`config.mk`:
```
export PLATFORM = ihp-sg13g2
export DESIGN_NAME = pll_phase_ctrl
export DESIGN_NICKNAME = d
export VERILOG_FILES = /design/src/rtl/pll_phase_ctrl_pkg.sv /design/src/rtl/pll_phase_ctrl_sync2.sv /design/src/rtl/pll_phase_ctrl.sv
export SDC_FILE = /design/constraint.sdc
export NUM_CORES = 1
export LEC_CHECK = 0
export BUFFER_PORTS_ARGS = -buffer_cell sg13g2_buf_2
export CORE_MARGIN = 20
export CORE_UTILIZATION = 60
export DETAILED_ROUTE_END_ITERATION = 6
export PLACE_DENSITY = 0.91
export SLEW_MARGIN = 20
export SYNTH_ARGS = -nofsm -noshare
export SYNTH_HDL_FRONTEND = slang
export SYNTH_SLANG_ARGS = --single-unit
```
`constraint.sdc`:
```
create_clock -name clk -period 2.25 [get_ports clk]
set_input_delay 0.1125 -clock clk [delete_from_list [all_inputs] [get_ports clk]]
set_output_delay 0.1125 -clock clk [all_outputs]
set_load 0.005 [all_outputs]
```
`src/rtl/pll_phase_ctrl_pkg.sv`:
```
// Shared types and pin constants for the ECP5 EHXPLLL dynamic phase sequencer.
package pll_phase_pkg;

    typedef enum logic [2:0] {
        IDLE,
        SETUP,
        PULSE,
        GAP,
        LOCKWAIT,
        DONE
    } state_t;

    localparam logic [1:0] PHASESEL_CLKOP  = 2'd0;
    localparam logic [1:0] PHASESEL_CLKOS  = 2'd1;
    localparam logic [1:0] PHASESEL_CLKOS2 = 2'd2;
    localparam logic [1:0] PHASESEL_CLKOS3 = 2'd3;

    localparam logic PHASESTEP_IDLE    = 1'b1;
    localparam logic PHASEDIR_IDLE     = 1'b1;
    localparam logic PHASELOADREG_IDLE = 1'b1;

    function automatic logic [1:0] sel_enc(input logic [1:0] sel);
        logic [1:0] enc;
        case (sel)
            2'd0:    enc = PHASESEL_CLKOP;
            2'd1:    enc = PHASESEL_CLKOS;
            2'd2:    enc = PHASESEL_CLKOS2;
            default: enc = PHASESEL_CLKOS3;
        endcase
        return enc;
    endfunction

endpackage

```
`src/rtl/pll_phase_ctrl_sync2.sv`:
```
// Generic two-flop synchronizer with synchronous active-high reset.
module sync2 #(
    parameter int WIDTH = 1
) (
    input  logic             clk,
    input  logic             reset,
    input  logic [WIDTH-1:0] d_i,
    output logic [WIDTH-1:0] q_o
);

    logic [WIDTH-1:0] s1_q;
    logic [WIDTH-1:0] s2_q;

    always_ff @(posedge clk) begin
        if (reset) begin
            s1_q <= '0;
            s2_q <= '0;
        end else begin
            s1_q <= d_i;
            s2_q <= s1_q;
        end
    end

    assign q_o = s2_q;

endmodule

```
`src/rtl/pll_phase_ctrl.sv`:
```
// Sequences PHASESEL/PHASEDIR/PHASESTEP for one phase-adjust request at a time,
// then waits for the PLL to re-lock and reports completion or timeout.
module pll_phase_ctrl
    import pll_phase_pkg::*;
#(
    parameter int STEP_W    = 8,
    parameter int SETUP_CYC = 4,
    parameter int PULSE_CYC = 4,
    parameter int GAP_CYC   = 8,
    parameter int LOCK_TMO  = 65535,
    parameter int CNT_W     = 16
) (
    input  logic              clk,
    input  logic              reset,
    input  logic              req_valid,
    output logic              req_ready,
    input  logic [1:0]        req_sel,
    input  logic              req_dir,
    input  logic [STEP_W-1:0] req_steps,
    output logic              rsp_valid,
    output logic              rsp_err,
    output logic              busy,
    input  logic              locked,
    output logic              lock_lost,
    output logic [1:0]        phasesel,
    output logic              phasedir,
    output logic              phasestep,
    output logic              phaseloadreg
);

    localparam logic [CNT_W-1:0] SETUP_LAST = CNT_W'(SETUP_CYC - 1);
    localparam logic [CNT_W-1:0] PULSE_LAST = CNT_W'(PULSE_CYC - 1);
    localparam logic [CNT_W-1:0] GAP_LAST   = CNT_W'(GAP_CYC - 1);
    localparam logic [CNT_W-1:0] TMO_LAST   = CNT_W'(LOCK_TMO - 1);

    state_t            state_q, state_d;
    logic [CNT_W-1:0]  cnt_q, cnt_d;
    logic [STEP_W-1:0] rem_q, rem_d;
    logic [1:0]        sel_q, sel_d;
    logic              dir_q, dir_d;
    logic              step_q, step_d;
    logic              err_q, err_d;
    logic              lost_q, lost_d;
    logic              lock_prev_q;
    logic              lock_s;
    logic              accept;

    sync2 #(.WIDTH(1)) u_lock_sync (
        .clk   (clk),
        .reset (reset),
        .d_i   (locked),
        .q_o   (lock_s)
    );

    assign accept       = req_valid & req_ready;
    assign req_ready    = (state_q == IDLE);
    assign busy         = (state_q != IDLE);
    assign rsp_valid    = (state_q == DONE);
    assign rsp_err      = (state_q == DONE) & err_q;
    assign lock_lost    = lost_q;
    assign phasesel     = sel_q;
    assign phasedir     = dir_q;
    assign phasestep    = step_q;
    assign phaseloadreg = PHASELOADREG_IDLE;

    always_comb begin
        state_d = state_q;
        cnt_d   = cnt_q;
        rem_d   = rem_q;
        sel_d   = sel_q;
        dir_d   = dir_q;
        err_d   = err_q;
        lost_d  = lost_q;

        // Lock dropping mid-request is expected; only flag it while parked.
        if (accept)
            lost_d = 1'b0;
        else if (state_q == IDLE && lock_prev_q && !lock_s)
            lost_d = 1'b1;

        case (state_q)
            IDLE: begin
                if (accept) begin
                    err_d = 1'b0;
                    cnt_d = '0;
                    if (req_steps == '0) begin
                        state_d = DONE;
                    end else begin
                        sel_d   = sel_enc(req_sel);
                        dir_d   = req_dir;
                        rem_d   = req_steps;
                        state_d = SETUP;
                    end
                end
            end
            SETUP: begin
                if (cnt_q == SETUP_LAST) begin
                    cnt_d   = '0;
                    state_d = PULSE;
                end else begin
                    cnt_d = cnt_q + 1'b1;
                end
            end
            PULSE: begin
                if (cnt_q == PULSE_LAST) begin
                    cnt_d   = '0;
                    rem_d   = rem_q - STEP_W'(1);
                    state_d = (rem_q == STEP_W'(1)) ? LOCKWAIT : GAP;
                end else begin
                    cnt_d = cnt_q + 1'b1;
                end
            end
            GAP: begin
                if (cnt_q == GAP_LAST) begin
                    cnt_d   = '0;
                    state_d = PULSE;
                end else begin
                    cnt_d = cnt_q + 1'b1;
                end
            end
            LOCKWAIT: begin
                if (lock_s) begin
                    cnt_d   = '0;
                    err_d   = 1'b0;
                    state_d = DONE;
                end else if (cnt_q == TMO_LAST) begin
                    cnt_d   = '0;
                    err_d   = 1'b1;
                    state_d = DONE;
                end else begin
                    cnt_d = cnt_q + 1'b1;
                end
            end
            DONE:    state_d = IDLE;
            default: state_d = IDLE;
        endcase

        // Registered from next state so the pin is low exactly while in PULSE.
        step_d = (state_d != PULSE);
    end

    always_ff @(posedge clk) begin
        if (reset) begin
            state_q     <= IDLE;
            cnt_q       <= '0;
            rem_q       <= '0;
            sel_q       <= PHASESEL_CLKOP;
            dir_q       <= PHASEDIR_IDLE;
            step_q      <= PHASESTEP_IDLE;
            err_q       <= 1'b0;
            lost_q      <= 1'b0;
            lock_prev_q <= 1'b0;
        end else begin
            state_q     <= state_d;
            cnt_q       <= cnt_d;
            rem_q       <= rem_d;
            sel_q       <= sel_d;
            dir_q       <= dir_d;
            step_q      <= step_d;
            err_q       <= err_d;
            lost_q      <= lost_d;
            lock_prev_q <= lock_s;
        end
    end

endmodule

```
`ihp-sg13g2_excerpts/config.mk`:
```
# From ihp-sg13g2/config.mk (excerpt)
# The design's config.mk overrides what is set with ?=.
export DONT_USE_CELLS += \
sg13g2_lgcp_1 \
sg13g2_sighold \
sg13g2_slgcp_1 \
sg13g2_dfrbp_2
export CORE_MARGIN ?= 17.5
export PLACE_DENSITY ?= 0.65
export MIN_ROUTING_LAYER    ?= Metal2
export MAX_ROUTING_LAYER    ?= Metal5
```
`ihp-sg13g2_excerpts/tech.lef`:
```
# From ihp-sg13g2/lef/sg13g2_tech.lef (excerpt)
LAYER Metal2
  TYPE ROUTING ;
  DIRECTION VERTICAL ;
  PITCH 0.48 ;
  WIDTH 0.20 ;
END Metal2
LAYER Metal3
  TYPE ROUTING ;
  DIRECTION HORIZONTAL ;
  PITCH 0.42 ;
  WIDTH 0.20 ;
END Metal3
LAYER Metal4
  TYPE ROUTING ;
  DIRECTION VERTICAL ;
  PITCH 0.48 ;
  WIDTH 0.20 ;
END Metal4
LAYER Metal5
  TYPE ROUTING ;
  DIRECTION HORIZONTAL ;
  PITCH 0.42 ;
  WIDTH 0.20 ;
END Metal5
# From ihp-sg13g2/lef/sg13g2_stdcell.lef (excerpt)
SITE CoreSite
  CLASS CORE ;
  SIZE 0.48 BY 3.78 ;
END CoreSite
```
`ihp-sg13g2_excerpts/setRC.tcl`:
```
# From ihp-sg13g2/setRC.tcl (excerpt)
# Resistance in kohm and capacitance in pF, per um of wire. Final timing uses extracted values instead.
set_layer_rc -layer Metal2 -resistance 2.53519E-03 -capacitance 1.69121E-04
set_layer_rc -layer Metal3 -resistance 1.54329E-03 -capacitance 1.82832E-04
set_layer_rc -layer Metal4 -resistance 6.31424E-04 -capacitance 1.66454E-04
set_layer_rc -layer Metal5 -resistance 6.84051E-04 -capacitance 8.57431E-05
set_wire_rc -signal -resistance 2.07259E-03 -capacitance 1.73072E-04
set_wire_rc -clock -resistance 2.48603E-03 -capacitance 1.44812E-04
```
`ihp-sg13g2_excerpts/cells.lib`:
```
/* Excerpt of the cell library that the flow read, with its values unchanged. Cells: for some kinds
   of gate, the type with the most total area after synthesis of run 1. It also covers part of the
   worst setup path after synthesis of run 1. Some of that path's arcs have their delay table, with
   only the index points near the path's slews and loads. Where several tables fit an arc's edges,
   the slowest sets its delay; tables that set no delay on this path are left out. Further tables
   are examples, with their first few index points only. Other cells, attributes and tables are
   omitted. */
/* ihp-sg13g2/lib/sg13g2_stdcell_typ_1p20V_25C.lib */
library (sg13g2_stdcell_typ_1p20V_25C) {
  delay_model : table_lookup;
  capacitive_load_unit (1,pf);
  leakage_power_unit : "1pW";
  time_unit : "1ns";
  voltage_unit : "1V";
  nom_temperature : 25;
  nom_voltage : 1.2;
  operating_conditions (sg13g2_stdcell_typ_1p20V_25C) {
    process : 1;
    temperature : 25;
    voltage : 1.2;
  }
  lu_table_template (TIMING_DELAY_7x7ds1) {
    variable_1 : input_net_transition;
    variable_2 : total_output_net_capacitance;
  }
  power_lut_template (passive_POWER_7x1ds1) {
    variable_1 : input_transition_time;
  }
  cell (sg13g2_a21oi_1) {
    area : 9.072;
    cell_leakage_power : 114.477;
    pin (Y) {
      direction : "output";
      function : "!((A1*A2)+B1)";
      timing () {
        related_pin : "A2";
        timing_sense : negative_unate;
        timing_type : combinational;
        cell_rise (TIMING_DELAY_7x7ds1) {
          index_1 ("0.0186, 0.0966, 0.174");
          index_2 ("0.001, 0.0234");
          values ( \
            "0.0549455, 0.186451", \
            "0.0831245, 0.219637", \
            "0.100136, 0.247476" \
          );
        }
      }
    }
    pin (A1) {
      direction : "input";
      capacitance : 0.00301392;
      rise_capacitance : 0.00298592;
      fall_capacitance : 0.00304192;
    }
    pin (A2) {
      direction : "input";
      capacitance : 0.00304949;
      rise_capacitance : 0.00309582;
      fall_capacitance : 0.00300316;
    }
    pin (B1) {
      direction : "input";
      capacitance : 0.00287829;
      rise_capacitance : 0.0029488;
      fall_capacitance : 0.00280779;
    }
  }
  cell (sg13g2_a221oi_1) {
    area : 14.5152;
    pin (Y) {
      direction : "output";
      function : "!((A1*A2)+(B1*B2)+C1)";
      timing () {
        related_pin : "A2";
        timing_sense : negative_unate;
        timing_type : combinational;
        when : "(A1 * !B1 * !B2 * !C1)";
        cell_fall (TIMING_DELAY_7x7ds1) {
          index_1 ("0.0186, 0.0966");
          index_2 ("0.001, 0.0234");
          values ( \
            "0.0552026, 0.155315", \
            "0.0883934, 0.192661" \
          );
        }
      }
    }
    pin (A1) {
      direction : "input";
      capacitance : 0.00296655;
      rise_capacitance : 0.00294125;
      fall_capacitance : 0.00299185;
    }
    pin (A2) {
      direction : "input";
      capacitance : 0.00300247;
      rise_capacitance : 0.00305076;
      fall_capacitance : 0.00295419;
    }
    pin (B1) {
      direction : "input";
      capacitance : 0.00292453;
      rise_capacitance : 0.00291621;
      fall_capacitance : 0.00293285;
    }
    pin (B2) {
      direction : "input";
      capacitance : 0.00302059;
      rise_capacitance : 0.00308525;
      fall_capacitance : 0.00295594;
    }
    pin (C1) {
      direction : "input";
      capacitance : 0.0028559;
      rise_capacitance : 0.00293337;
      fall_capacitance : 0.00277843;
    }
  }
  cell (sg13g2_dfrbpq_1) {
    area : 48.9888;
    cell_leakage_power : 510.516;
    pin (Q) {
      direction : "output";
      function : "IQ";
      timing () {
        related_pin : "CLK";
        timing_sense : non_unate;
        timing_type : rising_edge;
        cell_fall (TIMING_DELAY_7x7ds1) {
          index_1 ("0.0186, 0.0966");
          index_2 ("0.001, 0.0234");
          values ( \
            "0.154285, 0.209118", \
            "0.191894, 0.246853" \
          );
        }
      }
    }
    pin (CLK) {
      direction : "input";
      capacitance : 0.00276968;
      rise_capacitance : 0.00296935;
      fall_capacitance : 0.00253673;
      internal_power () {
        rise_power (passive_POWER_7x1ds1) {
          index_1 ("0.0186, 0.0966");
          values ( \
            "0.0110468, 0.0106605" \
          );
        }
      }
    }
    pin (D) {
      direction : "input";
      capacitance : 0.00141962;
      rise_capacitance : 0.00140953;
      fall_capacitance : 0.00142972;
    }
    pin (RESET_B) {
      direction : "input";
      capacitance : 0.00508666;
      rise_capacitance : 0.00509659;
      fall_capacitance : 0.00507838;
    }
    ff (IQ,IQN) {
      clear : "RESET_B'";
      clocked_on : "CLK";
      next_state : "D";
    }
  }
  cell (sg13g2_nand2_1) {
    area : 7.2576;
    cell_leakage_power : 81.2456;
    pin (Y) {
      direction : "output";
      function : "!(A*B)";
    }
    pin (A) {
      direction : "input";
      capacitance : 0.00288593;
      rise_capacitance : 0.00292764;
      fall_capacitance : 0.00284422;
    }
    pin (B) {
      direction : "input";
      capacitance : 0.00297812;
      rise_capacitance : 0.00309603;
      fall_capacitance : 0.0028602;
    }
  }
  cell (sg13g2_nand4_1) {
    area : 10.8864;
    pin (Y) {
      direction : "output";
      function : "!(A*B*C*D)";
      timing () {
        related_pin : "C";
        timing_sense : negative_unate;
        timing_type : combinational;
        cell_fall (TIMING_DELAY_7x7ds1) {
          index_1 ("0.0966, 0.174");
          index_2 ("0.001, 0.0234");
          values ( \
            "0.10484, 0.287102", \
            "0.122763, 0.31317" \
          );
        }
      }
    }
    pin (A) {
      direction : "input";
      capacitance : 0.00287103;
      rise_capacitance : 0.00290247;
      fall_capacitance : 0.00283958;
    }
    pin (B) {
      direction : "input";
      capacitance : 0.00301034;
      rise_capacitance : 0.00310698;
      fall_capacitance : 0.00291369;
    }
    pin (C) {
      direction : "input";
      capacitance : 0.00302907;
      rise_capacitance : 0.00313842;
      fall_capacitance : 0.00291972;
    }
    pin (D) {
      direction : "input";
      capacitance : 0.00299934;
      rise_capacitance : 0.00312127;
      fall_capacitance : 0.00287742;
    }
  }
  cell (sg13g2_nor2_1) {
    area : 7.2576;
    cell_leakage_power : 82.9235;
    pin (Y) {
      direction : "output";
      function : "!(A+B)";
    }
    pin (A) {
      direction : "input";
      capacitance : 0.00304068;
      rise_capacitance : 0.00301218;
      fall_capacitance : 0.00306918;
    }
    pin (B) {
      direction : "input";
      capacitance : 0.00291906;
      rise_capacitance : 0.00299277;
      fall_capacitance : 0.00284534;
    }
  }
  cell (sg13g2_nor4_2) {
    area : 21.7728;
    pin (Y) {
      direction : "output";
      function : "!(A+B+C+D)";
      timing () {
        related_pin : "B";
        timing_sense : negative_unate;
        timing_type : combinational;
        cell_rise (TIMING_DELAY_7x7ds1) {
          index_1 ("0.0186, 0.0966, 0.174");
          index_2 ("0.001, 0.0468, 0.078");
          values ( \
            "0.106402, 0.381209, 0.565723", \
            "0.131772, 0.407908, 0.592791", \
            "0.148284, 0.429142, 0.614416" \
          );
        }
      }
    }
    pin (A) {
      direction : "input";
      capacitance : 0.00575888;
      rise_capacitance : 0.00569235;
      fall_capacitance : 0.0058254;
    }
    pin (B) {
      direction : "input";
      capacitance : 0.00571716;
      rise_capacitance : 0.00569981;
      fall_capacitance : 0.0057345;
    }
    pin (C) {
      direction : "input";
      capacitance : 0.00567206;
      rise_capacitance : 0.00570015;
      fall_capacitance : 0.00564397;
    }
    pin (D) {
      direction : "input";
      capacitance : 0.00553397;
      rise_capacitance : 0.00571868;
      fall_capacitance : 0.00534926;
    }
  }
  cell (sg13g2_or3_1) {
    area : 12.7008;
    pin (X) {
      direction : "output";
      function : "(A+B+C)";
      timing () {
        related_pin : "C";
        timing_sense : positive_unate;
        timing_type : combinational;
        cell_rise (TIMING_DELAY_7x7ds1) {
          index_1 ("0.0186, 0.0966");
          index_2 ("0.001, 0.0234");
          values ( \
            "0.0563994, 0.122522", \
            "0.0926472, 0.159668" \
          );
        }
      }
    }
    pin (A) {
      direction : "input";
      capacitance : 0.00259423;
      rise_capacitance : 0.00260481;
      fall_capacitance : 0.00258366;
    }
    pin (B) {
      direction : "input";
      capacitance : 0.00252763;
      rise_capacitance : 0.00256438;
      fall_capacitance : 0.00249088;
    }
    pin (C) {
      direction : "input";
      capacitance : 0.00240308;
      rise_capacitance : 0.00249939;
      fall_capacitance : 0.00230678;
    }
  }
  cell (sg13g2_or4_1) {
    area : 14.5152;
    pin (X) {
      direction : "output";
      function : "(A+B+C+D)";
      timing () {
        related_pin : "C";
        timing_sense : positive_unate;
        timing_type : combinational;
        cell_fall (TIMING_DELAY_7x7ds1) {
          index_1 ("0.174, 0.3294");
          index_2 ("0.001, 0.0234");
          values ( \
            "0.213231, 0.301363", \
            "0.247228, 0.338341" \
          );
        }
      }
    }
    pin (A) {
      direction : "input";
      capacitance : 0.00258785;
      rise_capacitance : 0.00260102;
      fall_capacitance : 0.00257468;
    }
    pin (B) {
      direction : "input";
      capacitance : 0.00249715;
      rise_capacitance : 0.00253225;
      fall_capacitance : 0.00246206;
    }
    pin (C) {
      direction : "input";
      capacitance : 0.00246439;
      rise_capacitance : 0.00251537;
      fall_capacitance : 0.00241342;
    }
    pin (D) {
      direction : "input";
      capacitance : 0.00238229;
      rise_capacitance : 0.00248657;
      fall_capacitance : 0.00227801;
    }
  }
}
```
# Yosys cells after proc, flatten, opt, wreduce, memory -nomap -nowiden
# Cells that the tools add are included.
# totals
inputBits	15
wordCells	72
register_bits	36
output_inout_bits	10
# classes
bitwise	3
n_reduce_logical	16
eq_ne	16
mux	24
addsub	2
# op_table
cell	count
$mux 16	5
$pmux 16 s4	1
$mux 3	8
$mux 8	3
$add 16x1->16 const B	1
$eq 16x16->1 const B	1
$eq 16x2->1 const B	1
$eq 16x3->1 const B	1
$pmux 8 s2	1
$pmux 3 s5	1
$eq 8x1->1 const B	1
$logic_not 8->1	1
$sub 8x1->8 const B	1
$eq 3x2->1 const B	2
$eq 3x3->1 const B	2
$ne 3x2->1 const B	2
$pmux 2 s3	1
$reduce_and 3->1	2
$ne 2x2->1 const B	2
$reduce_and 4->1	1
$reduce_bool 2->1	2
$reduce_bool 4->1	1
$reduce_or 2->1	2
$eq 3x1->1 const B	1
other kinds (13)	17

# Logic depth before layout (Yosys ltp)
# Gate-level depths: netlist of run 1.
# depth
depth_word	5
mapped_depth	7
depth_no_buf	6

# Cells and area by module
# From an unflattened synthesis of run 1, not the netlist that was laid out.
# hier_totals
hier_cells	238
area_unflattened_um2	3777.4
# modules_own_cells
mod	n_inst	seq_area_each_um2	cells_each	area_each_um2
pll_phase_ctrl	1	1665.6	233	3654.1
sync2	1	98.0	5	123.4

# Worst setup path after synthesis of run 1
# Ideal clock, no wire load.
# synth_timing
path_type	flip-flop to flip-flop
startpoint	register cnt_q[7]
endpoint	register cnt_q[3]
setup_time_ps	132
path_slack_ps	1050
period_less_slack_ps	1200
arrival_ps	1068
stages_incl_launch_ff	7
n_path_buf	0
required_time_ps	2118
path_cell_list	dfrbpq_1 > nor4_2 > nand4_1 > or4_1 > a21oi_1 > or3_1 > a221oi_1
# synth_via
elab_chain_len	4
elab_cells_between_ends	8
cone_classes	eq/ne (3); mux (5)
# synth_rtl
element	line	source
start: declaration	pll_phase_ctrl.sv:37	logic [CNT_W-1:0] cnt_q, cnt_d;
start signal: assignment	pll_phase_ctrl.sv:155	cnt_q <= cnt_d;
$eq 16x16->1	pll_phase_ctrl.sv:126	end else if (cnt_q == TMO_LAST) begin
$mux 16	pll_phase_ctrl.sv:126	
$mux 16	pll_phase_ctrl.sv:122	if (lock_s) begin
$pmux 16 s4 *	pll_phase_ctrl.sv:81	case (state_q)
# Every way passes the cells marked *; elsewhere a longest branch is shown, timed or not.
# A chain may end at the register's enable or synchronous reset.

# Worst setup path in the final report of run 1
# layout_timing
startpoint	register state_q[2]
endpoint	register rem_q[7]
# layout_via
elab_chain_len	4
elab_cells_between_ends	9
cone_classes	eq/ne (4); mux (1); bitwise (1); reduce/logical (3)
# layout_rtl
element	line	source
start: declaration	pll_phase_ctrl.sv:36	state_t state_q, state_d;
start signal: assignment	pll_phase_ctrl.sv:154	state_q <= state_d;
$logic_not 3->1	pll_phase_ctrl.sv:56, pll_phase_ctrl.sv:81	
$and 1x1->1	pll_phase_ctrl.sv:55	assign accept = req_valid & req_ready;
$ne 2x1->1 (no source line)	n/a	
$reduce_and 4->1 (no source line)	n/a	
end signal: assignment	pll_phase_ctrl.sv:156	rem_q <= rem_d;
end: declaration	pll_phase_ctrl.sv:38	logic [STEP_W-1:0] rem_q, rem_d;
# Parallel ways exist; a longest one is shown, timed or not.

# The excerpt's cells in the synthesized netlist of run 1
# synth_cells_by_type
lib_cell	count	area_um2
dfrbpq_1	36	1763.6
a21oi_1	20	181.4
nand2_1	25	181.4
nor2_1	23	166.9
nor4_2	4	87.1
or4_1	4	58.1
nand4_1	5	54.4
or3_1	4	50.8
a221oi_1	3	43.5
other types (25)	121	1250.0
total	245	3837.3

# Slew, load and delay along the worst setup path after synthesis of run 1
# Ideal clock, no wire load.
# synth_path_start
path_type	flip-flop to flip-flop
launch_clk_at_ns	0.0000
# synth_path_arcs
lib_cell	pins	edges	in_slew_ns	load_cap_pF	arc_delay_ns	out_arrival_ns
dfrbpq_1	CLK->Q	rise->fall	0.0000	0.0198	0.1914	0.1914
nor4_2	B->Y	fall->rise	0.0685	0.0057	0.1508	0.3422
nand4_1	C->Y	rise->fall	0.1144	0.0203	0.2679	0.6101
or4_1	C->X	fall->fall	0.2548	0.0030	0.2389	0.8490
a21oi_1	A2->Y	fall->rise	0.0454	0.0025	0.0736	0.9226
or3_1	C->X	rise->rise	0.0668	0.0030	0.0849	1.0075
a221oi_1	A2->Y	rise->fall	0.0271	0.0014	0.0607	1.0682
# synth_capture
arrival_ns	1.0682
required_time_ns	2.1180
path_slack_ns	1.0498

==> results of run 1 <==
==> cells in the final DEF, fill, tap and decap left out, drive strengths merged, types with 5 or more instances in the layout <==
cell type  count
xor2           5
nor4           8
nand2b         5
inv           17
nand2         27
xnor2          6
tiehi         37
o21ai         13
buf           44
nor2          24
dfrbpq        36
and2           5
nor2b          5
nor3          16
a21oi         21
nand4          5
nand3         11
==> flip-flops by register name, summed over array words and instances (netlist names) <==
signal            count
err_q                 1
phasesel              2
u_lock_sync.q_o       1
phasestep             1
state_q               3
lock_lost             1
phasedir              1
u_lock_sync.s1_q      1
cnt_q                16
rem_q                 8
lock_prev_q           1
==> routing by layer <==
metal / GRT usage [%] / wire length (um) / vias to the layer above
Metal2: 16.9 / 3360 / 846
Metal4: 0 / 230 / 0
Metal5: 0 / 0 / -
Metal3: 11.2 / 3090 / 57
Metal1: - / - / 996
==> power by group <==
group          internal [mW]  switching (mW)
Clock                  0.151           0.143
Sequential             0.887          0.0133
Combinational         0.0430          0.0642
==> layout make-up <==
type / count / area [sq um] / area share (%)
timing repair buffer: 35 / 296 / 6.64
clock inverter: 4 / 21.8 / 0.489
sequential: 36 / 1760 / 39.6
inverter: 13 / 70.8 / 1.59
clock buffer: 9 / 131 / 2.94
multi-input combinational: 185 / 1900 / 42.7
tie: 37 / 269 / 6.03
==> kinds of logic after synthesis <==
family / after synthesis
AOI/OAI and AO/OA: 44
xor gates and xnor gates: 11
buffers and inverters: 23
DFF: 36
muxes: 3
other: 1
and+or+nand+nor: 127
==> path summary, 6_finish.rpt <==
path	startpoint	endpoint	slack [ns]	depth (start not counted)
worst max register to register	state_q[2]	rem_q[7]	0.74	8
worst min register to register	u_lock_sync.s1_q	u_lock_sync.q_o	0.26	1
worst min-delay path	locked	u_lock_sync.s1_q	0.04	2
worst max-delay path	state_q[2]	rem_q[7]	0.74	8
==> metrics by stage <==
stage / setup slack [ns] / area, sq um / hold slack (ns)
CTS: 0.768 / 4450 / 0.0294
global placement: 0.833 / 4300 / 0.250
global route: 0.630 / 4450 / 0.0172
floorplan: 1.05 / 4100 / 0.199
finish: 0.742 / 4450 / 0.0361
detailed placement: 0.778 / 4300 / 0.256
==> worst max-delay path, stage by stage, from the launching register on <==
cell	delay (ns)
dfrbpq_1	0.22
buf_1	0.15
nor2_1	0.14
nand2_2	0.11
buf_1	0.15
nor4_2	0.25
a21o_1	0.18
a21oi_1	0.07
nor3_1	0.10
==> metrics.txt, run 1 <==
cts repair resizes=0; register area share after synthesis=46.0%; status=completed; drt total wl=between 6000 and 7000 um; clock-pin slew on the worst setup and hold paths=roughly 0.040 ns; Post-Syn Instances=about 250; Max Cap Violations=0; Max Root-Sink Buffers=2; TNS Setup=0 ns; post-synth top area share=46.0%; unrepaired setup endpoints after global routing=no; clock sinks=36; worst skew pair latency=between 0.2 and 0.25 ns; Avg WL per Cell=about 21 um; Total Routing Usage GR=6.86%; worst slew pin tran=about 0.38 ns; Worst Setup Start Kind=flop; min cycle time layout=about 1.5 ns; Horiz. Die Dim=between 100 and 150 um; area of the mapped netlist=roughly 0.0038 sq mm; Die ar.=roughly 0.014 sq mm; most frequent cell after synthesis=dfrbpq_1; antenna viol nets, final=0; CORE AREA=0.00602 sq mm; mux share of post-synthesis cell area=1.42%; final hold viol count=0; Max VDD drop=~4000 uV; Root Buffer=buf_4; Final Non-Filler Cells=~320; Final Skew=between 0.002 and 0.003 ns; total power=~1.3 mW; Synth Register Bits=36; Cells after DPL=slightly above 300; drt drc=0; Yosys cell types=34; Vias per Instance=roughly 6.0; area leader, netlist=dfrbpq_1; number of buffers created by CTS=9; setup bufs post-CTS=0; Pre-antenna DRT Iters=4; Core Rows=20; endpoints failing setup=0; Die Y=roughly 120 um; worst path required time=between 2 and 2.5 ns; signal arrival time at the worst endpoint=~1.6 ns; ANT cells=0; Core Util, Final=approximately three quarters; Tapcells=0; Port Buffers=23; largest family of logic cells by synthesized area=simple AND/OR/NAND/NOR gates; standby leakage power=119 nW; critical path capture point type=flop; filler cell count=approximately 280; Worst Hold Class=in -> reg; simple-gate share of the synthesized area=around a third; CTS Hold Bufs=0; vias in the first global route=about 1900; crit path max fanout=8; first-pass GRT wire length=10800 um; CTS tree=built; post-DP HPWL=between 5000 and 6000 um; Synth Flop Type=dfrbpq_1; IO Count=25; max-slew violation count=0; share of layout cells above drive strength 1=13.8%; fin crit share=67.0%; Starting Density=a little under two thirds; fmax=about 660 MHz; Synth warnings=1; GR Overflow Total=0; antenna violations before repair=0; Layout area overhead=16.0%; H-tree depth=3; via count=between 1500 and 2000; largest net degree at the start of global routing=9; synth top area cells=dfrbpq_1 (46%), a21oi_1 (4.7%), nand2_1 (4.7%), nor2_1 (4.4%), o21ai_1 (3.1%); commonest cells in the synthesized netlist=dfrbpq_1 (36), nand2_1 (25), nor2_1 (23); drt initial violations=65; gpl congestion=approximately 0.5; XOR/XNOR Fraction of Synth Area=4.16%; max-fanout violation count=0; PwrDens=between 200 and 300 mW/mm^2; Compound-Gate Fraction of Synth Area=11.5%; critical path class=reg -> reg; fin nets=around 330; Syn Area/Cell=~16 sq um; relative slew slack=84.9%
Note: power is estimated with default switching activity, not from simulation.
==> run 2, diff against run 1 <==
--- a/config.mk
+++ b/config.mk
@@ -5,11 +5,12 @@
 export SDC_FILE = /design/constraint.sdc
 export NUM_CORES = 1
 export LEC_CHECK = 0
+export ABC_AREA = 1
 export BUFFER_PORTS_ARGS = -buffer_cell sg13g2_buf_2
 export CORE_MARGIN = 20
-export CORE_UTILIZATION = 60
+export CORE_UTILIZATION = 53
 export DETAILED_ROUTE_END_ITERATION = 6
-export PLACE_DENSITY = 0.91
+export PLACE_DENSITY = 0.86
 export SLEW_MARGIN = 20
 export SYNTH_ARGS = -nofsm -noshare
 export SYNTH_HDL_FRONTEND = slang
==> constraint.sdc (replaced) <==
create_clock -name clk -period 1.3 [get_ports clk]
set_input_delay 0.065 -clock clk [delete_from_list [all_inputs] [get_ports clk]]
set_output_delay 0.065 -clock clk [all_outputs]
set_load 0.005 [all_outputs]
==> run 2 against run 1 <==
Routed wire length is 4.7% lower. Critical endpoint is now cnt_q[15]. Sequential power is 83% higher. Largest cell class unchanged. Hold slack better by 0.020 ns. Area after synthesis is 0.71% lower. Die area is 8.2% higher. Final cell count is 14% higher. Design area is 3.2% higher. Clock skew is 0.0047 ns higher. Power is 99% higher. Combinational power grew to 4.0 times the previous value. Setup slack worse by 0.65 ns. Clock power is 75% higher.
==> metrics.txt, run 2 <==
Pre-antenna DRT Iters=4 (unchanged); CTS tree=built; worst slew pin tran=0.203 ns (-0.175 ns); standby leakage power=154 nW (+29%); Layout area overhead=20.5%; gpl congestion=0.500 (+2.6%); critical path launch point=cnt_q[3]; CP endpoint=cnt_q[15]; fmax=826 MHz (+25%); worst skew pair latency=0.22 ns (about the same); Syn Area/Cell=13.8 sq um (-12%); Die ar.=0.0156 sq mm (+8.2%); Tapcells=0 (unchanged); CP Buf/Inv Count=0 (-2); Max Cap Violations=0 (unchanged); commonest non-fill, non-tap cells in the layout=nor2_1 (50), tiehi (37), dfrbpq_1 (35), inv_1 (34), nand2_1 (33); Port Buffers=23 (unchanged); TNS Setup=0 ns (unchanged); Fin Hold WS=0.0560 ns (+0.0199 ns); CP top delay family=simple AND/OR/NAND/NOR gates; ANT cells=0 (unchanged); drt total wl=6370 um (-4.7%); Max Root-Sink Buffers=2 (unchanged); endpoints failing setup=0 (unchanged); CORE AREA=0.00671 sq mm (+11%); max-slew violation count=0 (unchanged); commonest non-fill, non-tap cell in the layout=nor2_1; Max stage delay cell, worst path=dfrbpq_1; final hold viol count=0 (unchanged); critical path class=reg -> reg; Final Non-Filler Cells=364 (+14%); drt drc=0 (unchanged); Root Buffer=buf_4; PwrDens=565 mW/mm^2 (+93%); Metal4 wire length=224 um (-2.6%); antenna viol nets, final=0 (unchanged); max reg flops=16 (unchanged); Synth Register Bits=36 (unchanged); fin crit share=93.1% (+26 points); post-synth top area share=46.3% (+0.33 points); GR Overflow Total=0 (unchanged); Horiz. Die Dim=125 um (+4.0%); Post-Syn Instances=277 (+13%); Max VDD drop=4560 uV (+14%); leading registers by flop count=cnt_q x16, rem_q x8, state_q x3; FF-to-FF Start=cnt_q[3]; Synth warnings=1 (unchanged); IO Count=25 (unchanged); Vias per Instance=5.18 (-13%); filler cell count=334 (+20%); drt initial violations=92 (+42%); Cells after DPL=343 (+12%); chain of cells forming the critical path=nand2_1, nor2_1, nand3b_1, nor3_2, nand3b_1, xnor2_1, nor2_1; H-tree depth=3 (unchanged); crit path max fanout=5 (-3); clock-pin slew on the worst setup and hold paths=0.04 ns (about the same); vias in the first global route=1904 (+0.53%); wl on Metal2=3490 um (+3.8%); worst path required time=1.40 ns (-0.94 ns); most frequent cell after synthesis=nor2_1; status=completed; Setup WS post-layout=0.0900 ns (-0.652 ns); Worst R2R Path Depth=7 (-1); Die Y=125 um (+4.0%); Place WS=0.0891 ns (-0.689 ns); Final Skew=0.00755 ns (+0.00468 ns); synth top area cells=dfrbpq_1 (46%), nor2_1 (9.9%), a21oi_1 (6.9%), nand2_1 (6.5%), inv_1 (4.4%); Avg WL per Cell=17.5 um (-16%); number of buffers created by CTS=9 (unchanged); clock sinks=36 (unchanged); signal arrival time at the worst endpoint=1.31 ns (-0.29 ns); critical path capture point type=flop; Biggest register=cnt_q; Worst Hold Class=in -> reg; relative slew slack=91.9% (+7.0 points); Synth Flop Type=dfrbpq_1; antenna violations before repair=0 (unchanged); max-fanout violation count=0 (unchanged); area leader, netlist=dfrbpq_1; commonest cells in the synthesized netlist=nor2_1 (52), dfrbpq_1 (36), nand2_1 (34); post-DP HPWL=4900 um (-8.6%); Starting Density=56.8% (-6.9 points); CP Depth=7 (-1); max incr delay on CP=0.23 ns (-0.02 ns); first-pass GRT wire length=10400 um (-3.3%); register area share after synthesis=46.3% (+0.33 points); largest net degree at the start of global routing=9 (unchanged); share of layout cells above drive strength 1=16.2% (+2.4 points); wire length on Metal3=2660 um (-14%); min cycle time layout=1.21 ns (-0.298 ns); Total Routing Usage GR=5.87% (-1.0 points); Core Rows=21 (+5.0%); Yosys cell types=29 (-15%); Worst Setup Start Kind=flop; internal reg-to-reg setup slack=0.09 ns (-0.65 ns); via count=1886 (-0.68%); area of the mapped netlist=0.00381 sq mm (-0.71%); Crit Reg-Reg Endpoint=cnt_q[15]; fin nets=377 (+14%)
-- run 2: changes by cell type in the layout (fill, tap and decap cells not counted), sizes merged, moves of 4 or more --
| cell | before | now |
|---|---|---|
| a21oi | 21 | 29 |
| a21o | 4 | 0 |
| nor2 | 24 | 55 |
| buf | 44 | 50 |
| inv | 17 | 38 |
| nor2b | 5 | 9 |
| nand2 | 27 | 39 |
| nor4 | 8 | 1 |
| xor2 | 5 | 1 |
| or4 | 4 | 0 |
-- run 2: report_power, final --
part	internal, mW	switching [mW]
Combinational	0.174	0.253
Clock	0.262	0.255
Sequential	1.60	0.0480
-- run 2: worst reg2reg max path, delay by kind of cell (launching register included) --
family	cells	stage delay (ns)
xor gates and xnor gates	1	0.12
DFF	1	0.23
and+or+nand+nor	6	0.75
-- run 2: layer usage --
layer | part of all wire [%] | track usage, % | up-vias
Metal1 | - | - | 1055
Metal2 | 55 | 15.2 | 796
Metal3 | 42 | 9.06 | 35
Metal4 | 3.5 | 0 | 0
Metal5 | 0 | 0 | -
-- run 2: how the worst min path moves through the flow --
stage / start / to / slack, ns / cells after the start
after floorplan: reset / lock_lost / 0.12 / 1
after CTS: req_dir / phasedir / 0.05 / 3
after global placement: locked / u_lock_sync.s1_q / 0.22 / 2
after detailed placement: locked / u_lock_sync.s1_q / 0.22 / 2
final: req_dir / phasedir / 0.06 / 3
after global routing: req_dir / phasedir / 0.04 / 3
-- run 2: timing repair --
action	4_1_cts	5_1_grt
hold buffers	3	0
resized for setup	0	10
setup buffers	0	5
endpoints found under the setup margin	0	18
hold endpoints to repair	3	0
-- run 2: final cells by class --
cell class              count  area, sq um  share of cell area (%)
clock buffers               9          131                    2.84
clock inverters             4         21.8                   0.474
inverters                  34          192                    4.19
multi-input cells         200         1810                    39.3
flip-flops and latches     36         1770                    38.4
tie cells                  37          269                    5.85
repair buffers             44          408                    8.89
-- run 2: kinds of logic (layout without fill, tap and decap cells) --
family | after synthesis | in the layout | share of synthesized area [%]
buffers and inverters | 40 | 91 | 6.95
AND/OR/NAND/NOR | 146 | 146 | 32.5
other | 1 | 37 | 0.190
XOR/XNOR | 8 | 8 | 3.05
AO/OA/AOI/OAI | 46 | 46 | 11.0
flip-flops | 36 | 36 | 46.3
-- run 2: metrics by stage --
stage,cell area [sq um],power [mW],utilization [%]
final,4590,2.59,68.5
after global routing,4590,2.72,68.5
after CTS,4520,2.59,67.4
after detailed placement,4320,2.06,64.4
after global placement,4320,2.05,64.4
after floorplan,4070,1.95,-
==> run 3, diff against run 2 <==
--- a/config.mk
+++ b/config.mk
@@ -6,12 +6,12 @@
 export NUM_CORES = 1
 export LEC_CHECK = 0
 export ABC_AREA = 1
-export BUFFER_PORTS_ARGS = -buffer_cell sg13g2_buf_2
 export CORE_MARGIN = 20
-export CORE_UTILIZATION = 53
+export CORE_UTILIZATION = 56
 export DETAILED_ROUTE_END_ITERATION = 6
-export PLACE_DENSITY = 0.86
-export SLEW_MARGIN = 20
+export DONT_BUFFER_PORTS = 1
+export HOLD_SLACK_MARGIN = 0.12
+export PLACE_DENSITY = 0.85
 export SYNTH_ARGS = -nofsm -noshare
 export SYNTH_HDL_FRONTEND = slang
 export SYNTH_SLANG_ARGS = --single-unit
==> run 3 against run 2 <==
Hold slack gained 0.094 ns. Via count grew 0.69%. Clock-buffer cell count is the same. Sequential power is essentially flat. Sequential share of layout area grew 0.66 points. Design area shrank 1.8%. Utilization grew 0.75 points. Largest power group unchanged.
==> metrics.txt, run 3 (synthesis results as in run 2) <==
wl on Metal2=3840 um (+10%); Biggest register=cnt_q; clock sinks=36 (unchanged); wire length on Metal3=2480 um (-6.7%); first-pass GRT wire length=11000 um (+5.5%); hold-critical path endpoint=state_q[2]; commonest non-fill, non-tap cells in the layout=nor2_1 (50), tiehi (37), dfrbpq_1 (36), inv_1 (35), nand2_1 (34); drt total wl=6650 um (+4.5%); ANT cells=0 (unchanged); H-tree depth=3 (unchanged); GR Overflow Total=0 (unchanged); Final Non-Filler Cells=347 (-4.7%); crit path max fanout=7 (+2); Final Skew=0.0104 ns (+0.00284 ns); Worst Setup Start Kind=flop; critical path class=reg -> reg; CORE AREA=0.00652 sq mm (-2.8%); unrepaired setup endpoints after global routing=no; Port Buffers=0 (-100%); Hold Startpoint=req_steps[1]; Worst Hold Class=in -> reg; Max Cap Violations=0 (unchanged); endpoints failing setup=0 (unchanged); clock-pin slew on the worst setup and hold paths=0.04 ns (about the same); status=completed; vias in the first global route=1857 (-2.5%); leading registers by flop count=cnt_q x16, rem_q x8, state_q x3; FF-to-FF Start=state_q[2]; fin nets=360 (-4.5%); CTS tree=built; Die ar.=0.0150 sq mm (-3.7%); standby leakage power=147 nW (-4.4%); signal arrival time at the worst endpoint=1.28 ns (-0.03 ns); Horiz. Die Dim=122 um (-1.8%); Total Routing Usage GR=6.31% (+0.44 points); antenna viol nets, final=0 (unchanged); TNS Setup=0 ns (unchanged); IO Count=25 (unchanged); largest net degree at the start of global routing=16 (+7); Cells after DPL=317 (-7.6%); relative slew slack=91.1% (-0.84 points); Gate power share=15.8% (-0.7 points); Psw=0.558 mW (+0.35%); internal reg-to-reg setup slack=0.11 ns (+0.02 ns); fmax=841 MHz (+1.8%); drt initial violations=79 (-14%); final hold viol count=0 (unchanged); share of layout cells above drive strength 1=10.1% (-6.1 points); post-DP HPWL=4930 um (+0.62%); commonest non-fill, non-tap cell in the layout=nor2_1; Flop pwr share=64.0% (+0.4 points); antenna violations before repair=0 (unchanged); Max Root-Sink Buffers=2 (unchanged); min cycle time layout=1.19 ns (-0.0215 ns); Worst R2R Path Depth=9 (+2); Vias per Instance=5.47 (+5.6%); switching share of power=21.7% (+0.24 points); max-fanout violation count=0 (unchanged); Max VDD drop=6800 uV (+49%); Pre-antenna DRT Iters=4 (unchanged); Metal4 wire length=311 um (+39%); Starting Density=58.5% (+1.7 points); Core Rows=21 (unchanged); fin crit share=91.4% (-1.7 points); worst path required time=1.39 ns (about the same); Layout area overhead=18.4%; hold depth=5 (+2); clock share of power=20.1% (+0.2 points); worst skew pair latency=0.23 ns (about the same); max-slew violation count=0 (unchanged); drt drc=0 (unchanged); critical path capture point type=flop; via count=1899 (+0.69%); worst slew pin tran=0.224 ns (+0.0210 ns); Tapcells=0 (unchanged); max reg flops=16 (unchanged); Avg WL per Cell=19.2 um (+9.6%); Root Buffer=buf_4; number of buffers created by CTS=9 (unchanged); gpl congestion=0.480 (-4.0%); Crit Reg-Reg Endpoint=rem_q[4]; Die Y=122 um (-1.8%); total internal power=2.02 mW (-1.0%); PwrDens=571 mW/mm^2 (+1.1%)
-- run 3: changes by cell type in the layout (fill, tap and decap cells not counted), sizes merged --
cell	previous run	this run
buf	50	22
dlygate4sd3	3	14
-- run 3: what timing repair did --
action                     CTS  global route
hold buffers                14             0
setup buffers                0             1
setup endpoints to repair    0            17
gates resized for setup      0             9
hold endpoints to repair    25             0
-- run 3: metal layers --
layer   share of wire [%]  GRT usage, %
Metal5               0.30             0
Metal4                4.7             0
Metal3                 37          8.27
Metal2                 58          18.3
-- run 3: layout make-up --
class | instances | area [sq um]
clock buffer | 9 | 131
clock inverter | 4 | 21.8
fill | 313 | 2000
inverter | 34 | 191
multi-input combinational | 200 | 1810
sequential | 36 | 1760
tie | 37 | 269
timing repair buffer | 27 | 330
-- run 3: power by group through the flow --
stage / registers, mW / clock network (mW) / logic [mW]
finish: 1.65 / 0.518 / 0.408
global route: 1.66 / 0.569 / 0.453
floorplan: 1.65 / 0 / 0.298
CTS: 1.65 / 0.530 / 0.391
detailed placement: 1.67 / 0 / 0.359
global placement: 1.66 / 0 / 0.344
-- run 3: worst max-delay path: stages, from the launching register on --
cell and delay (ns):
dfrbpq_1 0.21, inv_1 0.13, nand2_2 0.11, nor2_2 0.09, nor2b_2 0.14, inv_2 0.03, nand2_2 0.08, buf_2 0.14
o21ai_1 0.07, a21oi_1 0.07
-- run 3: metrics by stage --
stage	utilization [%]	hold slack [ns]	total power, mW	worst slack, ns	area (sq um)
floorplan	-	0.124	1.95	0.237	4070
global placement	62.5	0.126	2.01	0.0712	4070
detailed placement	62.5	0.128	2.02	0.0564	4070
CTS	68.3	0.138	2.57	0.0420	4450
global route	69.2	0.179	2.68	0.00528	4510
finish	69.2	0.150	2.58	0.111	4510
-- run 3: worst max path at each step --
stage                     startpoint   endpoint
final                     state_q[2]   rem_q[4]
after global routing        cnt_q[8]  phasestep
after CTS                 state_q[2]  cnt_q[13]
after detailed placement  state_q[2]  cnt_q[13]
after global placement    state_q[2]  cnt_q[13]
after floorplan           state_q[0]  cnt_q[15]
